`config.mk`:
```
export PLATFORM = ihp-sg13g2
export DESIGN_NAME = result_packer
export DESIGN_NICKNAME = d
export VERILOG_FILES = /design/src/rtl/result_packer.sv
export SDC_FILE = /design/constraint.sdc
export NUM_CORES = 1
export LEC_CHECK = 0
export BUFFER_PORTS_ARGS = -buffer_cell sg13g2_buf_2
export CORE_MARGIN = 30
export CORE_UTILIZATION = 59
export DETAILED_ROUTE_END_ITERATION = 10
export PLACE_DENSITY = 0.88
export SYNTH_ARGS = -nofsm -noshare
export SYNTH_HDL_FRONTEND = slang
export SYNTH_SLANG_ARGS = --single-unit
```
`constraint.sdc`:
```
create_clock -name clk -period 1.45 [get_ports clk]
set_input_delay 0.145 -clock clk [delete_from_list [all_inputs] [get_ports clk]]
set_output_delay 0.145 -clock clk [all_outputs]
set_load 0.01 [all_outputs]
```
`src/rtl/result_packer.sv`:
```
// result_packer: packs pairs of DATA_W-bit engine samples into 2*DATA_W-bit
// FIFO words, low half first. A DEPTH-entry word queue absorbs result FIFO
// backpressure. On flush, a trailing odd sample is zero-padded. flush_done
// pulses once the queue has drained.
// Optional feature macro: PACKER_STATS_EN enables the word_count counter.
module result_packer #(
   parameter int DATA_W = 16,
   parameter int DEPTH  = 4
) (
   input  logic                clk,
   input  logic                rst,
   input  logic                in_valid,
   input  logic [DATA_W-1:0]   in_data,
   input  logic                flush,
   output logic                in_ready,
   input  logic                fifo_full,
   output logic                fifo_wr_en,
   output logic [2*DATA_W-1:0] fifo_din,
   output logic                flush_done,
   output logic                overflow,
   output logic [31:0]         word_count
);

   localparam int PTR_W = (DEPTH > 1) ? $clog2(DEPTH) : 1;
   localparam int CNT_W = PTR_W + 1;
   localparam logic [CNT_W-1:0] CNT_FULL  = CNT_W'(DEPTH);
   localparam logic [CNT_W-1:0] CNT_READY = CNT_W'(DEPTH - 2);

   typedef enum logic [1:0] {
      IDLE  = 2'd0,
      HALF  = 2'd1,
      DRAIN = 2'd2
   } state_t;

   state_t              state_r, state_nx;
   logic [DATA_W-1:0]   hold_r;
   logic [2*DATA_W-1:0] mem_r [DEPTH];
   logic [PTR_W-1:0]    wr_ptr_r, rd_ptr_r;
   logic [CNT_W-1:0]    count_r;
   logic                overflow_r;

   logic                push, push_ok, pop;
   logic                hold_load, drop_sample;
   logic [2*DATA_W-1:0] push_word;
   logic                queue_empty, queue_full;

   assign queue_empty = (count_r == '0);
   assign queue_full  = (count_r == CNT_FULL);
   assign pop         = !queue_empty && !fifo_full;
   // A push into a full queue still lands when the head pops this cycle.
   assign push_ok     = push && (!queue_full || pop);

   assign fifo_wr_en  = pop;
   assign fifo_din    = queue_empty ? '0 : mem_r[rd_ptr_r];
   assign in_ready    = (count_r <= CNT_READY);
   assign flush_done  = (state_r == DRAIN) && queue_empty;
   assign overflow    = overflow_r;

   // Next-state and packing decisions; flush is applied after the same-cycle sample.
   always_comb begin
      state_nx    = state_r;
      push        = 1'b0;
      push_word   = '0;
      hold_load   = 1'b0;
      drop_sample = 1'b0;
      case (state_r)
         IDLE: begin
            if (in_valid && flush) begin
               push      = 1'b1;
               push_word = {{DATA_W{1'b0}}, in_data};
               state_nx  = DRAIN;
            end else if (in_valid) begin
               hold_load = 1'b1;
               state_nx  = HALF;
            end else if (flush) begin
               state_nx  = DRAIN;
            end
         end
         HALF: begin
            if (in_valid) begin
               push      = 1'b1;
               push_word = {in_data, hold_r};
               state_nx  = flush ? DRAIN : IDLE;
            end else if (flush) begin
               push      = 1'b1;
               push_word = {{DATA_W{1'b0}}, hold_r};
               state_nx  = DRAIN;
            end
         end
         DRAIN: begin
            drop_sample = in_valid;
            if (queue_empty) begin
               state_nx = IDLE;
            end
         end
         default: state_nx = IDLE;
      endcase
   end

   // State register and pending low half-word.
   always_ff @(posedge clk) begin
      if (rst) begin
         state_r <= IDLE;
         hold_r  <= '0;
      end else begin
         state_r <= state_nx;
         if (hold_load) begin
            hold_r <= in_data;
         end
      end
   end

   // Queue storage; unreset since fifo_din masks the head while empty.
   always_ff @(posedge clk) begin
      if (push_ok) begin
         mem_r[wr_ptr_r] <= push_word;
      end
   end

   // Queue pointers and occupancy count.
   always_ff @(posedge clk) begin
      if (rst) begin
         wr_ptr_r <= '0;
         rd_ptr_r <= '0;
         count_r  <= '0;
      end else begin
         if (push_ok) begin
            wr_ptr_r <= wr_ptr_r + PTR_W'(1);
         end
         if (pop) begin
            rd_ptr_r <= rd_ptr_r + PTR_W'(1);
         end
         case ({push_ok, pop})
            2'b10:   count_r <= count_r + CNT_W'(1);
            2'b01:   count_r <= count_r - CNT_W'(1);
            default: count_r <= count_r;
         endcase
      end
   end

   // Sticky loss flag: word dropped at a full queue or sample arriving in DRAIN.
   always_ff @(posedge clk) begin
      if (rst) begin
         overflow_r <= 1'b0;
      end else if (drop_sample || (push && !push_ok)) begin
         overflow_r <= 1'b1;
      end
   end

`ifdef PACKER_STATS_EN
   logic [31:0] word_count_r;

   // Count of words written to the result FIFO, wrapping.
   always_ff @(posedge clk) begin
      if (rst) begin
         word_count_r <= '0;
      end else if (pop) begin
         word_count_r <= word_count_r + 32'd1;
      end
   end

   assign word_count = word_count_r;
`else
   assign word_count = '0;
`endif

endmodule

```
==> metrics.md, run 1 <==
| Metric | Value |
|---|---|
| Max-capacitance violation count | `0` |
| Maximum number of pins on one net before global-route repair | `17` |
| Full die area | `approximately 46000 µm²` |
| Post-synthesis to final-layout area growth | `25.6%` |
| Final clock skew | `0.0168 ns` |
| Placeable core region | `~23000 µm²` |
| Io pins | `between 80 and 90` |
| Final Wtd Congestion | `approximately 0.53` |
| Number of antenna violations at the first check in global routing | `0` |
| Cell seen most often among critical-path stages | `sg13g2_buf_2` |
| Post-synth top area cell | `sg13g2_dfrbpq_1` |
| Number of max-fanout violations in the final report | `1` |
| Required @ worst endpoint | `between 1 and 1.5 ns` |
| Slew Limit Headroom | `between 80% and 90%` |
| Setup Total Neg Slack | `0 ns` |
| Period Utilization, post-route | `95.9%` |
| Power per cell area | `~670 nW/µm²` |
| Half-perimeter wire length of the detailed placement result | `about 21000 µm` |
| Number of iterations in the first detailed-routing pass | `5` |
| Final count of negative-setup-slack endpoints | `0` |
| Remaining antenna violation count after routing | `0` |
| Violations in the final reports | `max-fanout violations` |
| CP max FO | `5` |
| Total instance count after detailed placement | `~860` |
| Netlist cell types | `32` |
| Total count of hold-check failures in the final report | `0` |
| Final Instance Count excl. Fillers | `940` |
| Syn Area/Cell | `22.4 µm²` |
| Wire length per cell after detailed routing | `30.3 µm` |
| Hold path startpoint | `in_data[0]` |
| Slowest stage delay, CP | `0.24 ns` |
| Vias in the first global route | `between 6000 and 7000` |
| Category of the worst setup path capture point | `output pin` |
| Commonest cells in the synthesized netlist | `sg13g2_dfrbpq_1, sg13g2_mux2_1, sg13g2_buf_1` |
| Residual overflow from global routing | `0` |
| Main area contributors after synthesis | `sg13g2_dfrbpq_1, sg13g2_mux2_1, sg13g2_mux4_1` |
| Clock-pin slew on the worst setup and hold paths | `around 0.020 ns` |
| Clock period minus final worst setup slack | `roughly 1.4 ns` |
| Most instantiated library cell after synthesis | `sg13g2_dfrbpq_1` |
| Post-synthesis instance area | `around 14000 µm²` |
| Layout net count | `about 960` |
| Final-report max-slew violation count | `0` |
| Number of synthesis warnings | `1` |
| Tap cells | `0` |
| Die Y-Extent | `215 µm` |
| Maximum buffer depth of the clock tree | `3` |
| Clock tree from TritonCTS | `built` |
| First DRT Iteration DRCs | `just over 300` |
| Port Buffers | `56` |
| Wire length of the first global-routing pass | `approximately 43000 µm` |
| CTS Root Buffer Type | `sg13g2_buf_8` |
| Effective utilization at floorplan | `a little over 60%` |
| Peak ir drop on the vdd network | `~7100 µV` |
| Die width | `215 µm` |
| Area share of the leading cell type in the synthesized netlist | `between 50% and 60%` |
| Worst reg2reg setup slack | `0.08 ns` |
| Predominant post-synthesis flop cell | `sg13g2_dfrbpq_1` |
| DRC | `0` |
| Standard-cell rows | `40` |
| Kind of start point of the critical path | `flip-flop` |
| Aggregate routed wire length | `28500 µm` |
| Total chip power | `about 12 mW` |
| Number of vias per cell | `between 5 and 6` |
| Total routing usage reported by global routing | `just over 8%` |
| Path class of the lowest-slack min-delay path | `primary input to flip-flop` |
| Tightest Pin Transition | `between 0.3 and 0.4 ns` |
| Largest delay contributor family on the critical path | `buffers and inverters` |
| Seq/Total Area, Yosys | `53.9%` |
| Critical R2R Launch | `state_r[0]` |
| Clock latency reported for the late side of the worst-skew pair | `between 0.3 and 0.4 ns` |
| Leakage power | `499 nW` |
| Achievable clock frequency | `about 0.72 GHz` |
| Htree depth | `5` |
| TritonCTS sink count | `156` |
| Cell-by-cell listing of the critical path | `buf_8 > buf_2 > mux4_1 > nor2b_1 > buf_2` |
| Fraction of layout cells with a size suffix above 1 | `between 15 and 20%` |
| Combined buffer and inverter count along the critical path | `3` |
| Slowest cell on the critical path | `sg13g2_mux4_1` |
| Gate count of the mapped netlist | `approximately 630` |
| TritonCTS buffer count | `between 40 and 50` |
| Register bit count reported by yosys | `approximately 160` |
| Diode count | `0` |
| Path type of the worst setup path | `flip-flop to output pin` |
| Count of vias placed by the detailed router | `between 5000 and 6000` |
| CP Data Arrival Time | `between 1 and 1.5 ns` |
| Status | `complete, but fails checks` |
-- worst paths after layout --
check | endpoint | depth (start not counted)
worst max-delay path | fifo_din[1] | 5
worst min-delay path | hold_r[0] | 3
worst min register to register | hold_r[15] | 2
worst max register to register | mem_r[2][4] | 7
-- sequential cells by signal, indices dropped and copies added, names as in the netlist, named ones only --
name      cells
mem_r       128
wr_ptr_r      2
hold_r       16
state_r       2
count_r       3
overflow      1
rd_ptr_r      2
-- placed cells by master, fill, tap and decap left out, types with 3 or more instances in the layout --
cell / n
sg13g2_a21o_1: 3
sg13g2_a21oi_1: 23
sg13g2_a221oi_1: 3
sg13g2_a22oi_1: 15
sg13g2_and2_1: 24
sg13g2_buf_1: 36
sg13g2_buf_16: 16
sg13g2_buf_2: 80
sg13g2_buf_4: 15
sg13g2_buf_8: 41
sg13g2_dfrbpq_1: 151
sg13g2_dfrbpq_2: 5
sg13g2_dlygate4sd3_1: 15
sg13g2_inv_1: 8
sg13g2_mux2_1: 128
sg13g2_mux4_1: 32
sg13g2_nand2_1: 36
sg13g2_nand2b_1: 4
sg13g2_nand3_1: 23
sg13g2_nor2_1: 13
sg13g2_nor2b_1: 45
sg13g2_o21ai_1: 19
sg13g2_tiehi: 156
sg13g2_tielo: 32
-- worst register-to-register path: stages (launching register included) --
cell and delay (ns):
sg13g2_dfrbpq_1 0.20, sg13g2_buf_1 0.16, sg13g2_buf_1 0.15, sg13g2_buf_1 0.15
sg13g2_nor2b_1 0.08, sg13g2_a22oi_1 0.07, sg13g2_o21ai_1 0.28, sg13g2_mux2_1 0.18
-- layer usage --
| metal | up-vias | routed length [µm] | global-route usage (%) |
|---|---|---|---|
| Metal5 | - | 27 | 0 |
| Metal4 | 4 | 1320 | 0.334 |
| Metal2 | 2575 | 15100 | 20.6 |
| Metal1 | 2795 | - | - |
| Metal3 | 201 | 12000 | 12.6 |
-- area by class of cell --
cell class / count / area [µm²]
Clock buffer: 49 / 1500
Clock inverter: 4 / 21.8
Fill cell: 843 / 5560
Inverter: 5 / 32.7
Multi-Input combinational cell: 384 / 5590
Sequential cell: 156 / 7650
Tie cell: 188 / 1360
Timing Repair Buffer: 154 / 1640
-- cell families after synthesis --
family	synth area share, %
muxes	25.0
and+or+nand+nor	9.58
DFF	53.9
buffers and inverters	6.65
AOI/OAI and AO/OA	4.47
xor gates and xnor gates	0.307
other	0.102
-- stage by stage --
step | area, µm² | worst slack (ns) | util (%) | hold WS [ns]
finish | 17800 | 0.0601 | 76.2 | 0.0221
floorplan | 15500 | 0.330 | - | 0.251
global placement | 15900 | 0.0621 | 68.0 | 0.289
detailed placement | 15900 | 0.0365 | 68.0 | 0.297
global route | 17800 | -0.00853 | 76.2 | 0.0213
CTS | 17700 | 0.00144 | 75.7 | 0.000754
-- what timing repair did --
| item | CTS | global route |
|---|---|---|
| hold buffers | 15 | 0 |
| hold endpoints to repair | 15 | 0 |
| endpoints found under the setup margin | 33 | 132 |
| pin swaps | 0 | 9 |
| setup buffers | 0 | 9 |
| resized for setup | 8 | 9 |
-- report_power, final --
group	total (mW)	switching [mW]	internal, mW
combinational	0.867	0.385	0.482
clock	4.72	1.44	3.28
sequential	6.28	0.106	6.18
total	11.9	1.93	9.94
Power figures use the tool's default switching activity.
==> inputs of run 2 (changes only) <==
Settings changed: GPL_TIMING_DRIVEN set to 0.
Clock period 1.45 ns to 1.4 ns, I/O delays scaled along.
==> run 2 against run 1 <==
Against the previous run:
- the flow finishes with violations (max-fanout violations, negative setup slack)
- highest routed layer unchanged
- flip-flop and latch count stayed put
- routed wire length is 32% higher
- sequential share of layout area is 3.9 points lower
- largest cell class unchanged
- critical path type is now flip-flop to flip-flop
==> metrics.md, run 2 (same netlist as run 1, synthesis figures left out) <==
| Metric | Value |
|---|---|
| Number of vias per cell | `6.37 (+7.4%)` |
| Htree depth | `5 (unchanged)` |
| Die Y-Extent | `215 µm (unchanged)` |
| Path type of the worst setup path | `flip-flop to flip-flop` |
| Final count of negative-setup-slack endpoints | `127 (+127)` |
| First DRT Iteration DRCs | `708 (+130%)` |
| CTS Root Buffer Type | `sg13g2_buf_8` |
| Half-perimeter wire length of the detailed placement result | `21700 µm (+2.4%)` |
| Final Instance Area | `19600 µm² (+9.9%)` |
| Wire length per cell after detailed routing | `37.1 µm (+23%)` |
| Required @ worst endpoint | `1.66 ns (+0.35 ns)` |
| Port Buffers | `53 (-5.4%)` |
| Maximum buffer depth of the clock tree | `3 (unchanged)` |
| CP Data Arrival Time | `1.79 ns (+0.55 ns)` |
| DRC | `0 (unchanged)` |
| TritonCTS buffer count | `49 (unchanged)` |
| Biggest regs | `mem_r: 128 flops, hold_r: 16 flops, count_r: 3 flops` |
| Final Wtd Congestion | `0.529 (-0.26%)` |
| Wire length of the first global-routing pass | `47100 µm (+9.7%)` |
| Largest register by flop count | `mem_r` |
| Effective utilization at floorplan | `60.7% (unchanged)` |
| Cell count of the worst reg-to-reg path | `9 (+2)` |
| Aggregate routed wire length | `37500 µm (+32%)` |
| TritonCTS sink count | `156 (unchanged)` |
| Worst setup margin | `-0.136 ns (-0.196 ns)` |
| Final-report max-slew violation count | `0 (unchanged)` |
| Vias in the first global route | `6175 (+2.5%)` |
| Count of vias placed by the detailed router | `6425 (+15%)` |
| Worst R2R End | `mem_r[0][0]` |
| Power per cell area | `651 nW/µm² (-2.3%)` |
| Final clock skew | `0.00833 ns (-0.00852 ns)` |
| Number of max-fanout violations in the final report | `1 (unchanged)` |
| Tightest Pin Transition | `0.290 ns (-0.0220 ns)` |
| Cell area after placement | `16300 µm² (+2.4%)` |
| Start point of the critical path | `state_r[0]` |
| Die width | `215 µm (unchanged)` |
| Violations in the final reports | `max-fanout violations, negative setup slack` |
| Max-capacitance violation count | `0 (unchanged)` |
| Fraction of layout cells with a size suffix above 1 | `20.4% (+3.3 points)` |
| Peak ir drop on the vdd network | `8800 µV (+24%)` |
| Number of fill cells in the layout | `670 (-21%)` |
| Number of iterations in the first detailed-routing pass | `5 (unchanged)` |
| Period Utilization, post-route | `110%` |
| Full die area | `46200 µm² (unchanged)` |
| Slew Limit Headroom | `88.4% (+0.88 points)` |
| Unrepaired setup endpoints after global routing | `yes` |
| Total routing usage reported by global routing | `9.30% (+1.1 points)` |
| Clock-pin slew on the worst setup and hold paths | `0.03 ns (about the same)` |
| Category of the worst setup path capture point | `flip-flop` |
| Flip-flop count of the largest register after layout | `128 (unchanged)` |
| Leakage power | `445 nW (-11%)` |
| Layout net count | `1028 (+7.2%)` |
| Diode count | `0 (unchanged)` |
| Worst hold path depth | `3 (unchanged)` |
| Residual overflow from global routing | `0 (unchanged)` |
| Remaining antenna violation count after routing | `0 (unchanged)` |
| Worst reg2reg setup slack | `-0.14 ns (-0.22 ns)` |
| Achievable clock frequency | `between 0.6 and 0.7 GHz` |
| Clock latency reported for the late side of the worst-skew pair | `0.38 ns (about the same)` |
| Kind of start point of the critical path | `flip-flop` |
| Number of antenna violations at the first check in global routing | `0 (unchanged)` |
| Endpoint of the most critical setup path | `mem_r[0][0]` |
| Path class of the lowest-slack min-delay path | `primary input to flip-flop` |
| Status | `complete, but fails checks` |
| Io pins | `89 (unchanged)` |
| Critical R2R Launch | `state_r[0]` |
| Standard-cell rows | `40 (unchanged)` |
| Clock period minus final worst setup slack | `roughly 1.5 ns` |
| Maximum number of pins on one net before global-route repair | `17 (unchanged)` |
| Tap cells | `0 (unchanged)` |
| Post-synthesis to final-layout area growth | `38.0%` |
| CP max FO | `6 (+1)` |
| Commonest non-fill, non-tap cells in the layout | `sg13g2_tiehi, sg13g2_dfrbpq_1, sg13g2_mux2_1` |
| Placeable core region | `23400 µm² (unchanged)` |
| Total count of hold-check failures in the final report | `0 (unchanged)` |
| Post-layout utilization of the core | `83.7% (+7.5 points)` |
| Worst-case setup slack after placement | `-0.215 ns (-0.252 ns)` |
| Clock tree from TritonCTS | `built` |
| Commonest non-fill, non-tap cell in the layout | `sg13g2_tiehi` |
run 2: cell types whose count changed in the layout (fill, tap and decap cells not counted), sizes merged:
| cell | before | now |
|---|---|---|
| buf | 188 | 256 |
| dlygate4sd3 | 15 | 16 |
run 2: how the worst min path moves through the flow:
stage	start	slack [ns]	endpoint
floorplan	in_data[0]	0.25	hold_r[0]
global placement	hold_r[15]	0.29	hold_r[15]
finish	rst	0.04	hold_r[15]
CTS	rst	0.01	hold_r[15]
global route	rst	0.04	hold_r[15]
detailed placement	hold_r[10]	0.30	hold_r[10]
run 2: cell type report:
type                    instances  area [µm²]  share of cell area (%)
multi-input cells             384        5620                    28.7
flip-flops and latches        156        7650                    39.1
clock buffers                  49        1500                    7.69
inverters                       5        32.7                   0.167
tie cells                     188        1360                    6.97
plain buffers                  79        1210                    6.20
repair buffers                144        2160                    11.0
clock inverters                 4        21.8                   0.111
run 2: what timing repair did:
item	4_1_cts	5_1_grt
hold endpoints to repair	16	0
setup buffers	12	25
resized for setup	104	52
hold buffers	16	0
setup endpoints to repair	149	130
pin swaps	7	9
run 2: worst max-delay path, cell delays in order, from the launching register on:
cell and delay, ns:
sg13g2_dfrbpq_1 0.21, sg13g2_buf_8 0.10, sg13g2_o21ai_1 0.13, sg13g2_a221oi_1 0.19, sg13g2_buf_2 0.15, sg13g2_nand3_1 0.16
sg13g2_buf_8 0.15, sg13g2_buf_1 0.08, sg13g2_buf_1 0.10, sg13g2_mux2_1 0.14
run 2: metal layers:
layer	vias up	routed length (µm)	track usage, %
Metal1	2938	-	-
Metal2	3037	19300	23.9
Metal3	421	14600	13.8
Metal4	29	3420	0.602
Metal5	-	148	0
run 2: through the flow:
step	setup TNS (ns)	hold WS [ns]	std cells	power, mW
finish	-9.01	0.0391	1009	12.7
global placement	0	0.290	871	7.37
detailed placement	-18.40	0.301	909	7.43
CTS	0	0.0135	985	12.5
global route	-19.78	0.0370	1009	13.0
floorplan	0	0.246	818	7.20
run 2: where the power goes:
part	internal [mW]	total (mW)	switching, mW
Sequential	6.40	6.51	0.114
Combinational	0.709	1.23	0.520
Clock	3.40	5.00	1.60
Total	10.5	12.7	2.24
==> inputs of run 3 (changes only) <==
Settings changed: BUFFER_PORTS_ARGS -buffer_cell sg13g2_buf_2 to not set, CORE_UTILIZATION 59 to 62, DONT_BUFFER_PORTS set to 1, PLACE_DENSITY 0.88 to 0.87.
==> run 3 against run 2 <==
Against the previous run:
- the run still ends with max-fanout violations, negative setup slack unresolved
- routed wire length grew 9.0%
- sequential share of layout area rose by 1.3 points
- maximum frequency grew 3.8%
- cell count down 5.6%
- worst setup slack improved by 0.056 ns
- combinational power down 6%
- clock-buffer cell count unchanged
- sequential power barely moved
- register-to-register slack better by 0.06 ns
- first-iteration DRC count decreased by 9.0%
- total power shrank 0.14%
- die area is 3.5% lower
- critical path type unchanged
==> metrics.md, run 3 (same netlist as run 1, synthesis figures left out) <==
| Metric | Value |
|---|---|
| Clock-pin slew on the worst setup and hold paths | `0.03 ns (about the same)` |
| Full die area | `44600 µm² (-3.5%)` |
| Path class of the lowest-slack min-delay path | `primary input to flip-flop` |
| Power per cell area | `671 nW/µm² (+3.1%)` |
| Biggest regs | `mem_r: 128 flops, hold_r: 16 flops, count_r: 3 flops` |
| Standard-cell rows | `39 (-2.5%)` |
| Path type of the worst setup path | `flip-flop to flip-flop` |
| Tightest Pin Transition | `0.318 ns (+0.0276 ns)` |
| Number of antenna violations at the first check in global routing | `1 (+1)` |
| Period Utilization, post-route | `106% (-4.0 points)` |
| TritonCTS buffer count | `49 (unchanged)` |
| Port Buffers | `0 (-100%)` |
| Length of routed Metal4 wiring | `5360 µm (+57%)` |
| Placeable core region | `22200 µm² (-4.9%)` |
| Peak ir drop on the vdd network | `17300 µV (+97%)` |
| CP max FO | `6 (unchanged)` |
| Final count of negative-setup-slack endpoints | `101 (-20%)` |
| CP Data Arrival Time | `1.72 ns (-0.07 ns)` |
| CTS Root Buffer Type | `sg13g2_buf_8` |
| Commonest non-fill, non-tap cell in the layout | `sg13g2_tiehi` |
| Required @ worst endpoint | `1.65 ns (about the same)` |
| TritonCTS sink count | `156 (unchanged)` |
| Slew Limit Headroom | `87.3% (-1.1 points)` |
| Commonest non-fill, non-tap cells in the layout | `sg13g2_tiehi, sg13g2_dfrbpq_1, sg13g2_mux2_1` |
| Category of the worst setup path capture point | `flip-flop` |
| Diode count | `0 (unchanged)` |
| Status | `complete, but fails checks` |
| Largest register by flop count | `mem_r` |
| Half-perimeter wire length of the detailed placement result | `22700 µm (+4.8%)` |
| Die Y-Extent | `211 µm (-1.8%)` |
| Unrepaired setup endpoints after global routing | `yes` |
| Layout net count | `971 (-5.5%)` |
| Achievable clock frequency | `0.676 GHz (+3.8%)` |
| DRC | `0 (unchanged)` |
| Fraction of layout cells with a size suffix above 1 | `17.3% (-3.1 points)` |
| Clock period minus final worst setup slack | `1.48 ns (-0.0562 ns)` |
| Final Instance Count excl. Fillers | `952 (-5.6%)` |
| Post-synthesis to final-layout area growth | `33.6%` |
| Htree depth | `5 (unchanged)` |
| Io pins | `89 (unchanged)` |
| Number of vias per cell | `7.05 (+11%)` |
| Slowest cell on the critical path | `sg13g2_a221oi_1` |
| Final-report max-slew violation count | `0 (unchanged)` |
| Total chip power | `12.7 mW (-0.14%)` |
| Die width | `211 µm (-1.8%)` |
| Clock tree from TritonCTS | `built` |
| Leakage power | `408 nW (-8.3%)` |
| Total count of hold-check failures in the final report | `0 (unchanged)` |
| Wire length of the first global-routing pass | `49900 µm (+5.9%)` |
| Slowest stage delay, CP | `0.20 ns (about the same)` |
| Remaining antenna violation count after routing | `0 (unchanged)` |
| Worst setup margin | `-0.0796 ns (+0.0562 ns)` |
| Tap cells | `0 (unchanged)` |
| Wire length on Metal3 | `15200 µm (+4.6%)` |
| Aggregate routed wire length | `40800 µm (+9.0%)` |
| Maximum number of pins on one net before global-route repair | `17 (unchanged)` |
| Flip-flop count of the largest register after layout | `128 (unchanged)` |
| Final Wtd Congestion | `0.524 (-0.95%)` |
| Max-capacitance violation count | `0 (unchanged)` |
| Worst-case setup slack after placement | `-0.212 ns (+0.00362 ns)` |
| Number of max-fanout violations in the final report | `1 (unchanged)` |
| First DRT Iteration DRCs | `644 (-9.0%)` |
| Maximum buffer depth of the clock tree | `3 (unchanged)` |
| Number of iterations in the first detailed-routing pass | `5 (unchanged)` |
| Kind of start point of the critical path | `flip-flop` |
| Cell-by-cell listing of the critical path | `buf_8 > o21ai_1 > a221oi_1 > buf_2 > nand3_1 > buf_8 > buf_16 > buf_2 > mux2_1` |
| Count of vias placed by the detailed router | `6715 (+4.5%)` |
| Cell area after placement | `15800 µm² (-3.0%)` |
| Total instance count after detailed placement | `856 (-5.8%)` |
| Clock latency reported for the late side of the worst-skew pair | `0.38 ns (about the same)` |
| Wire length per cell after detailed routing | `42.9 µm (+15%)` |
| Residual overflow from global routing | `0 (unchanged)` |
| Vias in the first global route | `6241 (+1.1%)` |
| Violations in the final reports | `max-fanout violations, negative setup slack` |
| Final Instance Area | `18900 µm² (-3.2%)` |
| Worst reg2reg setup slack | `-0.08 ns (+0.06 ns)` |
| Detailed-routing wirelength on Metal2 | `20000 µm (+3.5%)` |
| Effective utilization at floorplan | `63.8% (+3.1 points)` |
| Total routing usage reported by global routing | `9.96% (+0.66 points)` |
| Final clock skew | `0.00879 ns (+0.000461 ns)` |
==> run 3: cell types whose count changed in the layout (fill, tap and decap cells not counted) <==
cell,before,now
sg13g2_buf_2,75,27
sg13g2_and2_2,0,2
sg13g2_buf_1,66,61
sg13g2_buf_16,38,35
sg13g2_nor2_1,12,11
sg13g2_nor2_2,2,3
sg13g2_and2_1,24,22
sg13g2_dlygate4sd3_1,16,20
sg13g2_buf_8,68,62
sg13g2_buf_4,9,10
sg13g2_nor2b_1,41,29
sg13g2_nor2b_2,4,16
==> run 3: path summary, 6_finish.rpt <==
check / cells after the start / endpoint / start
worst max register to register: 9 / mem_r[3][23] / state_r[0]
worst max-delay path: 9 / mem_r[3][23] / state_r[0]
worst min register to register: 1 / mem_r[3][5] / mem_r[3][5]
worst min-delay path: 2 / mem_r[3][31] / in_data[15]
==> run 3: routing by layer <==
layer	up-vias	part of all wire (%)	GRT usage, %
Metal1	2823	-	-
Metal2	3257	49	25.7
Metal3	590	37	14.0
Metal4	45	13	1.61
Metal5	-	0.54	0
==> run 3: power breakdown <==
part | internal, mW | switching (mW)
sequential | 6.40 | 0.131
combinational | 0.651 | 0.512
clock | 3.40 | 1.63
==> run 3: repair_timing <==
action | in CTS | in global routing
pin swaps | 7 | 8
setup buffers | 11 | 18
resized for setup | 89 | 68
setup endpoints to repair | 136 | 136
endpoints found under the hold margin | 30 | 5
hold buffers | 18 | 2
==> run 3: worst max-delay path, delay by kind of cell, from the launching register on <==
family          cells  cell delay (ns)
compound gates      2             0.29
buf+inv             5             0.55
flops               1             0.19
mux                 1             0.15
simple gates        1             0.17
==> run 3: cell type report <==
cell class	instances	area (µm²)
tie cells	188	1360
clock buffers	49	1500
inverters	5	32.7
multi-input cells	384	5670
clock inverters	4	21.8
repair buffers	87	1560
flip-flops and latches	156	7650
fillers	566	3270
plain buffers	79	1150
==> run 3: per-stage QoR <==
step / utilization [%] / setup TNS, ns / hold WS (ns)
2_1_floorplan: - / 0 / 0.246
3_3_place_gp: 69.9 / 0 / 0.253
3_5_place_dp: 71.1 / -15.86 / 0.256
4_1_cts: 81.1 / 0 / 0.00207
5_1_grt: 85.3 / -5.35 / 0.0129
6_report: 85.3 / -3.27 / 0.0165
